`src/rtl/demux_skid_pkg.sv`:
```
// Shared constants for the 1-to-2 stream demultiplexer and its per-channel skid FIFOs.
package demux_skid_pkg;
  localparam int DEMUX_WIDTH = 8;
  localparam int DEMUX_DEPTH = 2;
  localparam int NUM_CH      = 2;
  // Occupancy counter must represent 0..DEMUX_DEPTH inclusive.
  localparam int CNT_W       = $clog2(DEMUX_DEPTH + 1);
endpackage

```
`src/rtl/demux_skid_ch.sv`:
```
// One output channel: 2-entry FIFO with registered occupancy and a valid/ready output.
module demux_skid_ch
  import demux_skid_pkg::*;
#(
  parameter int WIDTH = DEMUX_WIDTH
) (
  input  logic             clk,
  input  logic             rst_n,
  input  logic             i_push,
  input  logic [WIDTH-1:0] i_push_data,
  output logic             o_full,
  output logic [WIDTH-1:0] o_out_data,
  output logic             o_out_valid,
  input  logic             i_out_ready
);

  logic [WIDTH-1:0] r_mem [DEMUX_DEPTH];
  logic             r_rd_ptr;
  logic             r_wr_ptr;
  logic [CNT_W-1:0] r_count;
  logic             w_push;
  logic             w_pop;

  assign o_full      = (r_count == CNT_W'(DEMUX_DEPTH));
  assign o_out_valid = (r_count != '0);
  // Held data is hidden while empty so a stale word never shows on the bus.
  assign o_out_data  = o_out_valid ? r_mem[r_rd_ptr] : '0;

  assign w_push = i_push & ~o_full;
  assign w_pop  = o_out_valid & i_out_ready;

  always_ff @(posedge clk or negedge rst_n) begin
    if (!rst_n) begin
      r_rd_ptr <= 1'b0;
      r_wr_ptr <= 1'b0;
      r_count  <= '0;
    end else begin
      if (w_push) r_wr_ptr <= ~r_wr_ptr;
      if (w_pop)  r_rd_ptr <= ~r_rd_ptr;
      case ({w_push, w_pop})
        2'b10:   r_count <= r_count + CNT_W'(1);
        2'b01:   r_count <= r_count - CNT_W'(1);
        default: r_count <= r_count;
      endcase
    end
  end

  always_ff @(posedge clk) begin
    if (w_push) r_mem[r_wr_ptr] <= i_push_data;
  end

endmodule

```
`src/rtl/demux_skid.sv`:
```
// Registered 1-to-2 demultiplexer: steers each accepted word by in_sel into one of two skid FIFOs.
module demux_skid
  import demux_skid_pkg::*;
#(
  parameter int WIDTH = DEMUX_WIDTH
) (
  input  logic             clk,
  input  logic             rst_n,
  input  logic [WIDTH-1:0] in_data,
  input  logic             in_sel,
  input  logic             in_valid,
  output logic             in_ready,
  output logic [WIDTH-1:0] out0_data,
  output logic             out0_valid,
  input  logic             out0_ready,
  output logic [WIDTH-1:0] out1_data,
  output logic             out1_valid,
  input  logic             out1_ready
);

  // Handshake: a transfer happens on a rising edge where valid & ready are both high;
  // valid never waits on ready, and in_ready depends only on in_sel and registered
  // occupancy, so a consumer's ready never reaches the producer combinationally.
  logic [NUM_CH-1:0] w_full;
  logic              w_accept;
  logic              w_push0;
  logic              w_push1;

  assign in_ready = in_sel ? ~w_full[1] : ~w_full[0];
  assign w_accept = in_valid & in_ready;
  assign w_push0  = w_accept & ~in_sel;
  assign w_push1  = w_accept &  in_sel;

  demux_skid_ch #(.WIDTH(WIDTH)) u_ch0 (
    .clk         (clk),
    .rst_n       (rst_n),
    .i_push      (w_push0),
    .i_push_data (in_data),
    .o_full      (w_full[0]),
    .o_out_data  (out0_data),
    .o_out_valid (out0_valid),
    .i_out_ready (out0_ready)
  );

  demux_skid_ch #(.WIDTH(WIDTH)) u_ch1 (
    .clk         (clk),
    .rst_n       (rst_n),
    .i_push      (w_push1),
    .i_push_data (in_data),
    .o_full      (w_full[1]),
    .o_out_data  (out1_data),
    .o_out_valid (out1_valid),
    .i_out_ready (out1_ready)
  );

endmodule
```
`config.mk`:
```
export PLATFORM = asap7
export DESIGN_NAME = demux_skid
export DESIGN_NICKNAME = d
export VERILOG_FILES = /design/src/rtl/demux_skid_pkg.sv /design/src/rtl/demux_skid_ch.sv /design/src/rtl/demux_skid.sv
export SDC_FILE = /design/constraint.sdc
export NUM_CORES = 1
export LEC_CHECK = 0
export BUFFER_PORTS_ARGS = -buffer_cell BUFx2_ASAP7_75t_R
export CAP_MARGIN = 20
export CORE_MARGIN = 1
export CORE_UTILIZATION = 25
export CORNER = BC
export DETAILED_ROUTE_END_ITERATION = 8
export GPL_ROUTABILITY_DRIVEN = 0
export GPL_TIMING_DRIVEN = 0
export PLACE_DENSITY = 0.54
export SETUP_SLACK_MARGIN = 50.0
export SYNTH_ARGS = -nofsm -noshare
export SYNTH_HDL_FRONTEND = slang
export SYNTH_HIERARCHICAL = 1
export SYNTH_MINIMUM_KEEP_SIZE = 0
export SYNTH_SLANG_ARGS = --single-unit
```
`constraint.sdc`:
```
# times in ps, capacitances in fF
create_clock -name clk -period 250 [get_ports clk]
set_input_delay 12.5 -clock clk [delete_from_list [all_inputs] [get_ports clk]]
set_output_delay 12.5 -clock clk [all_outputs]
set_load 2 [all_outputs]
```
==> flow_summary.toml, run 1 <==
[sta]
fin_crit_sh_pct = 79.1
fin_worst_skew_ps = 3.65
setup_viol_count_final = 0
finalHoldViolCount = 0
slew_violations = 0
finalCriticalPeriod_ps = 198
finalSetupTns_ps = 0
tightest_slew_ps = 52.2
rsz0062_at_grt = "yes"
fmax_mhz = 5060
relSlewSlack_pct = 83.7

[critical_path]
criticalPathCategory = "reg -> reg"
critPathMostFrequentCell = "INVx2"
crit_slowest_cell = "DFFASRHQNx1"
cp_max_fo = 6
required_ps = 282
worstPathCellList = "INVx2 > AND2x2 > INVx1 > AND3x2 > INVx2 > AO211x2 > BUFx6f > NAND2x1 > OA21x2"
cpPeakStageDelay_ps = 56
cp-end-kind = "register"
arrival_ps = 230
path_buf_inv = 4
startpoint_type = "register"
path_delay_family = "flip-flops"

[grt]
top_usage_layer = "M2"
grt.total_usage_pct = 4.34
grt_use_m4_pct = 1.23
grt-ovfl-total = 0
grt_use_m3_pct = 8.51
grt_pass1_wl_um = 890
grt_max_degree = 13
grt_util_m2_pct = 9.82
grt_pass1_vias = 1893

[floorplan]
die_x_um = 12.6
initial_core_util_pct = 25.3
design.die.area_sq_um = 159
die_h_um = 12.6
coreArea_sq_um = 111
ioPinCount = 33
fp-row-count = 39

[power]
p_leak_nw = 22.8
pwr_density_cell_nw_per_um2 = 37100
peakVddDrop_mv = 8.73

[detailed_routing]
totalWireLength_um = 559
vias = 2029
ant_nets = 0
avgViaCountPerCell = 5.47
firstDrtPassIters = 3
routedWlPerCell_um = 1.51
drc = 0
drt_iter0_markers = 59

[place]
place_hpwl_um = 393
port-buffer-count = 32

[cts]
path_clk_slew_ps = 28
cts_max_level = 2
clockBufferDepth = 2
cts-root-buf = "BUFx2"
cts_buffers = 5
cts.sinks = 40
clk-insertion-delay-late_ps = 40
cts_tree = "done"

[synth]
yosys_warnings = 34
synth.distinct_cells = 23
syn_area_per_cell_sq_um = 0.134
ys.flop_type = "DFFHQNx1"
ys_ff_latch = 40
synth_area_sq_um = 28.2
synth_cells = 211
ys_seq_area_share_pct = 43.8
ys_async_sr_fraction_pct = 20.0

[hold_path]
hold_path_class = "in -> reg"

[flow_run]
cap_viol_max_count = 0

[outcome]
status = "finished, final reports clean"

[layout]
antenna_cells = 0
layout.nets = 306
synthToLayoutAreaGrowth_pct = 32.5
fin_util_pct = 33.5
layout-drive-gt1-share_pct = 50.9
[layout make-up]
cell class | count | area (sq um)
plain buffers | 10 | 1.46
clock buffers | 7 | 0.714
clock inverters | 1 | 0.0729
fillers | 562 | 74.1
inverters | 27 | 1.36
multi-input cells | 132 | 13.2
flip-flops and latches | 40 | 12.4
well taps | 78 | 2.27
tie cells | 8 | 0.350
repair buffers | 68 | 5.57
[repair_timing]
item,in CTS,in global routing
hold buffers,16,2
resized for setup,2,2
endpoints found under the setup margin,42,32
endpoints found under the hold margin,44,4
gates cloned,0,0
setup buffers,7,11
[registers in the layout, summed over array words and instances, names as in the netlist]
| signal | flops |
|---|---|
| u_ch0/r_count | 2 |
| u_ch1/r_wr_ptr | 1 |
| u_ch1/r_rd_ptr | 1 |
| u_ch1/r_mem | 16 |
| u_ch0/r_rd_ptr | 1 |
| u_ch1/r_count | 2 |
| u_ch0/r_wr_ptr | 1 |
| u_ch0/r_mem | 16 |
[routing by layer]
layer / wire [um] / up-vias
M1: - / 840
M2: 240 / 1086
M6: 0 / 0
M4: 29 / 22
M3: 270 / 81
M5: 18 / 0
M7: 0 / -
[worst min-delay path, delay by kind of cell]
family	cells	cell delay (ps)
AO/OA/AOI/OAI	1	16
buffers and inverters	2	26
[cells in the final DEF (no fill, tap or decap), types with 4 or more instances in the layout]
cell type,n
AND2x2,6
AO21x1,22
AO21x2,4
BUFx2,55
BUFx3,16
BUFx6f,10
DFFASRHQNx1,8
DFFHQNx1,32
INVx1,19
INVx2,5
NAND2x1,35
NOR2x1,16
OA211x2,20
OA21x2,17
TIEHIx1,8
[synth_stat cells, types with 4 or more instances]
cell | n | share of area (%)
OA211x2 | 20 | 8.3
AO21x2 | 4 | 1.4
BUFx2 | 4 | 1.0
INVx1 | 24 | 3.7
AO21x1 | 22 | 6.8
DFFASRHQNx1 | 8 | 11
NOR2x1 | 16 | 5.0
BUFx6f | 4 | 2.1
OA21x2 | 17 | 6.2
NAND2x1 | 35 | 11
AND2x2 | 6 | 1.9
DFFHQNx1 | 32 | 33
[worst paths after layout]
path,from,slack [ps],end,cells past startpoint
setup / recovery,u_ch1/r_count[1]$_DFFE_PN0P_,52,u_ch1/r_mem[1][0]$_DFFE_PP_,9
hold / removal,in_data[4],1,u_ch0/r_mem[0][4]$_DFFE_PP_,3
min in group asynchronous,rst_n,10,u_ch1/r_count[0]$_DFFE_PN0P_,5
hold reg to reg,u_ch0/r_mem[1][2]$_DFFE_PP_,45,u_ch0/r_mem[1][2]$_DFFE_PP_,2
setup reg to reg,u_ch1/r_count[1]$_DFFE_PN0P_,52,u_ch1/r_mem[1][0]$_DFFE_PP_,9
max in group asynchronous,rst_n,224,u_ch0/r_rd_ptr$_DFFE_PN0P_,5
[where the power goes]
part           total [mW]  switching, mW  internal, mW
clock               0.146         0.0812        0.0653
combinational       0.692          0.291         0.401
sequential          0.548         0.0945         0.453
total                1.39          0.466         0.919
[logic make-up after synthesis]
kind of cell | after synthesis | synth area share [%]
DFF | 40 | 43.8
AOI/OAI and AO/OA | 67 | 25.2
and+or+nand+nor | 61 | 19.0
buffers and inverters | 37 | 9.41
other | 2 | 0.310
xor gates and xnor gates | 4 | 2.28
[through the flow]
| step | worst slack [ps] | hold WS [ps] | power, mW | std cells | instance area (sq um) |
|---|---|---|---|---|---|
| finish | 52.2 | 1.29 | 1.39 | 371 | 37.4 |
| global route | 45.3 | 0.0352 | 1.44 | 371 | 37.4 |
| CTS | 50.4 | 0.358 | 1.37 | 358 | 36.0 |
| detailed placement | 27.4 | 17.3 | 1.20 | 327 | 33.3 |
| global placement | 26.5 | 17.3 | 1.20 | 327 | 33.3 |
| floorplan | 42.7 | -4.40 | 1.07 | 217 | 28.7 |
Note: power is estimated with default switching activity, not from simulation.
==> run 2, diff against run 1 <==
--- a/config.mk
+++ b/config.mk
@@ -13,7 +13,7 @@
 export DETAILED_ROUTE_END_ITERATION = 8
 export GPL_ROUTABILITY_DRIVEN = 0
 export GPL_TIMING_DRIVEN = 0
-export PLACE_DENSITY = 0.54
+export PLACE_DENSITY = 0.56
 export SETUP_SLACK_MARGIN = 50.0
 export SYNTH_ARGS = -nofsm -noshare
 export SYNTH_HDL_FRONTEND = slang
==> constraint.sdc (replaced) <==
# times in ps, capacitances in fF
create_clock -name clk -period 170 [get_ports clk]
set_input_delay 8.5 -clock clk [delete_from_list [all_inputs] [get_ports clk]]
set_output_delay 8.5 -clock clk [all_outputs]
set_load 2 [all_outputs]
==> flow_summary.toml, run 2 (synthesis gave the netlist of run 1 again) <==
[cts]
cts_buffers = 5
cts_tree = "done"
clk-insertion-delay-late_ps = 39
cts.sinks = 40
cts_max_level = 2
path_clk_slew_ps = 26
clockBufferDepth = 2
cts-root-buf = "BUFx2"

[critical_path]
ff2ff_path_depth = 9
crit_slowest_cell = "DFFASRHQNx1"
cp-end-kind = "register"
cpPeakStageDelay_ps = 50
cp_max_fo = 6
regToRegSetupSlack_ps = -19
required_ps = 202
startpoint_type = "register"
crit-reg2reg-launch = "u_ch1/r_count[1]$_DFFE_PN0P_"
r2r-end = "u_ch1/r_mem[0][2]$_DFFE_PP_"
arrival_ps = 221
criticalPathCategory = "reg -> reg"
worstPathCellList = "INVx2 > AND2x4 > INVx2 > AND3x4 > OA211x2 > BUFx6f > BUFx6f > NOR2x1 > AO21x1"
startpoint = "u_ch1/r_count[1]$_DFFE_PN0P_"
path_delay_family = "flip-flops"
path_buf_inv = 4

[detailed_routing]
avgViaCountPerCell = 5.48
ant_nets = 0
m3_length_um = 309
firstDrtPassIters = 3
totalWireLength_um = 635
routedWlPerCell_um = 1.61
drt_iter0_markers = 53
wl_m2_um = 274
vias = 2166
dr_wl_m4_um = 33
drc = 0

[grt]
grt_pass1_vias = 2172
grt-ovfl-total = 0
grt.total_usage_pct = 5.00
grt_max_degree = 12
grt_pass1_wl_um = 1040

[sta]
finalCriticalPeriod_ps = 189
fin_crit_sh_pct = 111
tightest_slew_ps = 28.8
fmax_mhz = 5290
fin_hold_ws_ps = 1.94
setup_viol_count_final = 51
relSlewSlack_pct = 91.0
fin_worst_skew_ps = 2.92
fin_ws_ps = -19.1
finalHoldViolCount = 0
rsz0062_at_grt = "yes"
slew_violations = 0

[layout]
synthToLayoutAreaGrowth_pct = 49.5
design_area_sq_um = 42.2
layout.nets = 330
antenna_cells = 0
stdcell_count = 395
layout_commonest_cell = "BUFx2"
top_regs = "u_ch0/r_mem (16), u_ch1/r_mem (16)"
layout-drive-gt1-share_pct = 59.9
final_cell_mix = "51 x BUFx2, 32 x DFFHQNx1, 27 x BUFx3"

[floorplan]
die_x_um = 12.6
fp-row-count = 39
coreArea_sq_um = 111
initial_core_util_pct = 25.3
ioPinCount = 33
design.die.area_sq_um = 159
die_h_um = 12.6

[hold_path]
holdPathStages = 4
hold_path_class = "in -> reg"
hold_end = "u_ch0/r_count[1]$_DFFE_PN0P_"
hold_start = "out0_ready"

[power]
pwr_density_cell_nw_per_um2 = 54400
finalPower_mw = 2.29
peakVddDrop_mv = 14.3
p_leak_nw = 28.4

[flow_run]
cap_viol_max_count = 0

[outcome]
status = "complete, but fails checks"
violations = "negative setup slack"

[place]
postPlaceCellArea_sq_um = 33.7
dp_cells = 327
port-buffer-count = 32
place_hpwl_um = 394
dp_slack_ps = -51.2
run 2: repair_timing:
item	in CTS	in global routing
setup buffers	28	4
gates resized for setup	45	11
hold buffers	22	0
endpoints found under the hold margin	46	0
setup endpoints to repair	59	59
pin swaps	8	5
gates cloned	5	1
run 2: per-layer routing:
layer / vias to the layer above / part of all wire [%] / global-route usage [%]
M7: - / 0 / 0
M6: 0 / 0 / 0
M5: 0 / 2.8 / 1.66
M4: 21 / 5.2 / 1.18
M3: 77 / 49 / 9.87
M2: 1178 / 43 / 11.7
M1: 890 / - / -
run 2: how the worst max path moves through the flow:
stage / endpoint / slack (ps) / cells after the start
6_report: u_ch1/r_mem[0][2]$_DFFE_PP_ / -19 / 9
5_1_grt: u_ch1/r_mem[0][2]$_DFFE_PP_ / -23 / 9
4_1_cts: u_ch0/r_mem[0][7]$_DFFE_PP_ / -18 / 9
3_5_place_dp: u_ch1/r_mem[1][7]$_DFFE_PP_ / -51 / 8
3_3_place_gp: u_ch1/r_mem[1][7]$_DFFE_PP_ / -51 / 8
2_1_floorplan: u_ch1/r_mem[1][6]$_DFFE_PP_ / -37 / 8
run 2: per-stage QoR:
stage               util [%]  TNS [ps]
global route            37.8      -769
finish                  37.8      -496
CTS                     36.8      -454
detailed placement      30.2     -1281
global placement        30.2     -1259
floorplan                  -      -867
run 2: layout make-up:
class	count	area [sq um]
buffer	10	1.92
clock buffer	8	0.685
fill	567	69.3
inverter	27	1.41
multi-input combinational	134	14.8
sequential	40	12.4
tap	78	2.27
tie	8	0.350
timing repair buffer	90	8.37
run 2: tightest hold or removal path, cell delays in order:
cell    delay, ps
BUFx2          10
BUFx2          14
INVx1           8
AO21x1         15
run 2: where the power goes:
part / total, mW / leakage, nW / switching [mW] / internal (mW)
combinational: 1.27 / 22.2 / 0.500 / 0.769
clock: 0.196 / 0.457 / 0.115 / 0.0811
sequential: 0.828 / 5.70 / 0.161 / 0.666
==> run 3, diff against run 2 <==
--- a/config.mk
+++ b/config.mk
@@ -14,6 +14,7 @@
 export GPL_ROUTABILITY_DRIVEN = 0
 export GPL_TIMING_DRIVEN = 0
 export PLACE_DENSITY = 0.56
+export REMOVE_ABC_BUFFERS = 1
 export SETUP_SLACK_MARGIN = 50.0
 export SYNTH_ARGS = -nofsm -noshare
 export SYNTH_HDL_FRONTEND = slang
==> flow_summary.toml, run 3 (synthesis gave the netlist of run 1 again) <==
[power]
finalPower_mw = 2.11
p_leak_nw = 24.2
pwr_density_cell_nw_per_um2 = 53900
peakVddDrop_mv = 12.4

[layout]
top_regs = "u_ch0/r_mem (16), u_ch1/r_mem (16)"
layout.nets = 318
fillers = 565
fin_util_pct = 35.2
antenna_cells = 0
layout-drive-gt1-share_pct = 53.8
final_cell_mix = "41 x BUFx2, 36 x BUFx3, 33 x NAND2x1"
synthToLayoutAreaGrowth_pct = 39.1
layout_commonest_cell = "BUFx2"

[sta]
slew_violations = 0
fin_worst_skew_ps = 3.59
finalSetupTns_ps = -237
setup_viol_count_final = 55
fin_crit_sh_pct = 105
finalHoldViolCount = 0
fin_ws_ps = -8.98
relSlewSlack_pct = 87.2
rsz0062_at_grt = "yes"
finalCriticalPeriod_ps = 179
tightest_slew_ps = 41.1
fmax_mhz = 5590

[place]
dp_slack_ps = -54.6
port-buffer-count = 32
place_hpwl_um = 350

[critical_path]
crit-reg2reg-launch = "u_ch0/r_count[1]$_DFFE_PN0P_"
cpPeakStageDelay_ps = 50
crit_slowest_cell = "DFFASRHQNx1"
startpoint_type = "register"
arrival_ps = 211
path_delay_family = "compound AO/OA/AOI/OAI gates"
worstPathCellList = "INVx2 > AND2x4 > INVx3 > AND3x4 > OA211x2 > NOR2x1 > AO21x1"
cp-end-kind = "register"
required_ps = 202
cp_max_fo = 8
ff2ff_path_depth = 7
criticalPathCategory = "reg -> reg"
r2r-end = "u_ch0/r_mem[0][4]$_DFFE_PP_"
path_buf_inv = 2
regToRegSetupSlack_ps = -9

[cts]
cts_buffers = 5
cts.sinks = 40
cts_max_level = 2
cts-root-buf = "BUFx2"
clockBufferDepth = 2
path_clk_slew_ps = 29
clk-insertion-delay-late_ps = 40
cts_tree = "done"

[floorplan]
fp-row-count = 39
design.die.area_sq_um = 159
die_x_um = 12.6
ioPinCount = 33
coreArea_sq_um = 111
die_h_um = 12.6
initial_core_util_pct = 25.3

[hold_path]
hold_path_class = "in -> reg"
holdPathStages = 4
hold_end = "u_ch0/r_count[1]$_DFFE_PN0P_"
hold_start = "out0_ready"

[grt]
grt_max_degree = 13
grt.total_usage_pct = 5.06
grt_pass1_wl_um = 1020
grt-ovfl-total = 0
grt_pass1_vias = 2117

[detailed_routing]
drt_iter0_markers = 36
vias = 2155
drc = 0
ant_nets = 0
avgViaCountPerCell = 5.63
routedWlPerCell_um = 1.70
firstDrtPassIters = 3
totalWireLength_um = 652

[outcome]
violations = "negative setup slack"
status = "complete, but fails checks"

[flow_run]
cap_viol_max_count = 0
## run 3: cell count changes in the layout (fill, tap and decap cells not counted), moves of 3 or more
cell,change
BUFx12f,-5
BUFx3,+9
INVx3,+3
BUFx2,-10
NOR2x2,-7
NAND2x2,-7
NOR2x1,+7
BUFx6f,-9
NAND2x1,+7
## run 3: worst max path at each step
stage | startpoint | to | slack [ps] | cells past startpoint
2_1_floorplan | u_ch1/r_count[0]$_DFFE_PN0P_ | u_ch1/r_mem[1][0]$_DFFE_PP_ | -39 | 7
3_3_place_gp | u_ch1/r_count[0]$_DFFE_PN0P_ | u_ch1/r_mem[1][4]$_DFFE_PP_ | -54 | 7
3_5_place_dp | u_ch1/r_count[0]$_DFFE_PN0P_ | u_ch1/r_mem[1][1]$_DFFE_PP_ | -55 | 7
4_1_cts | u_ch0/r_count[1]$_DFFE_PN0P_ | u_ch0/r_mem[1][4]$_DFFE_PP_ | -8 | 8
5_1_grt | u_ch1/r_count[1]$_DFFE_PN0P_ | u_ch1/r_mem[0][2]$_DFFE_PP_ | -14 | 7
6_report | u_ch0/r_count[1]$_DFFE_PN0P_ | u_ch0/r_mem[0][4]$_DFFE_PP_ | -9 | 7
## run 3: through the flow
step | area (sq um) | instances | hold slack [ps]
finish | 39.2 | 383 | 2.12
global route | 39.2 | 383 | 1.71
CTS | 38.4 | 376 | 1.91
detailed placement | 31.7 | 317 | 13.4
global placement | 31.7 | 317 | 13.3
floorplan | 27.1 | 207 | -8.40
## run 3: worst register-to-register path: cells and delay by family, from the launching register on
family,cells,stage delay [ps]
flip-flops,1,50
AND/OR/NAND/NOR,3,50
buffers and inverters,2,16
AO/OA/AOI/OAI,2,55
## run 3: power by group
group          leakage [nW]  internal (mW)  switching, mW
registers              5.70          0.666          0.149
logic                  18.1          0.650          0.471
clock network         0.359         0.0540          0.123
total                  24.2           1.37          0.742
## run 3: cell type report
cell class                      count  area (sq um)  area share (%)
Tap cell                           78          2.27            5.80
Sequential cell                    40          12.4            31.5
Clock inverter                      2         0.146           0.372
Multi-Input combinational cell    138          14.7            37.4
Timing Repair Buffer               84          7.60            19.4
Clock buffer                        6         0.437            1.12
Tie cell                            8         0.350           0.892
Inverter                           27          1.40            3.57
## run 3: timing repair
item	4_1_cts	5_1_grt
resized for setup	49	2
hold buffers	22	0
hold endpoints to repair	46	0
cloned	6	0
pin swaps	22	30
endpoints found under the setup margin	59	59
setup buffers	23	7
## run 3: layer usage
layer  wire (um)  vias to the layer above  GRT usage, %
M6             0                        0             0
M1             -                      878             -
M2           285                     1160          12.3
M4            41                       23          1.38
M5            16                        0          1.38
M7             0                        -             0
M3           309                       94          9.64
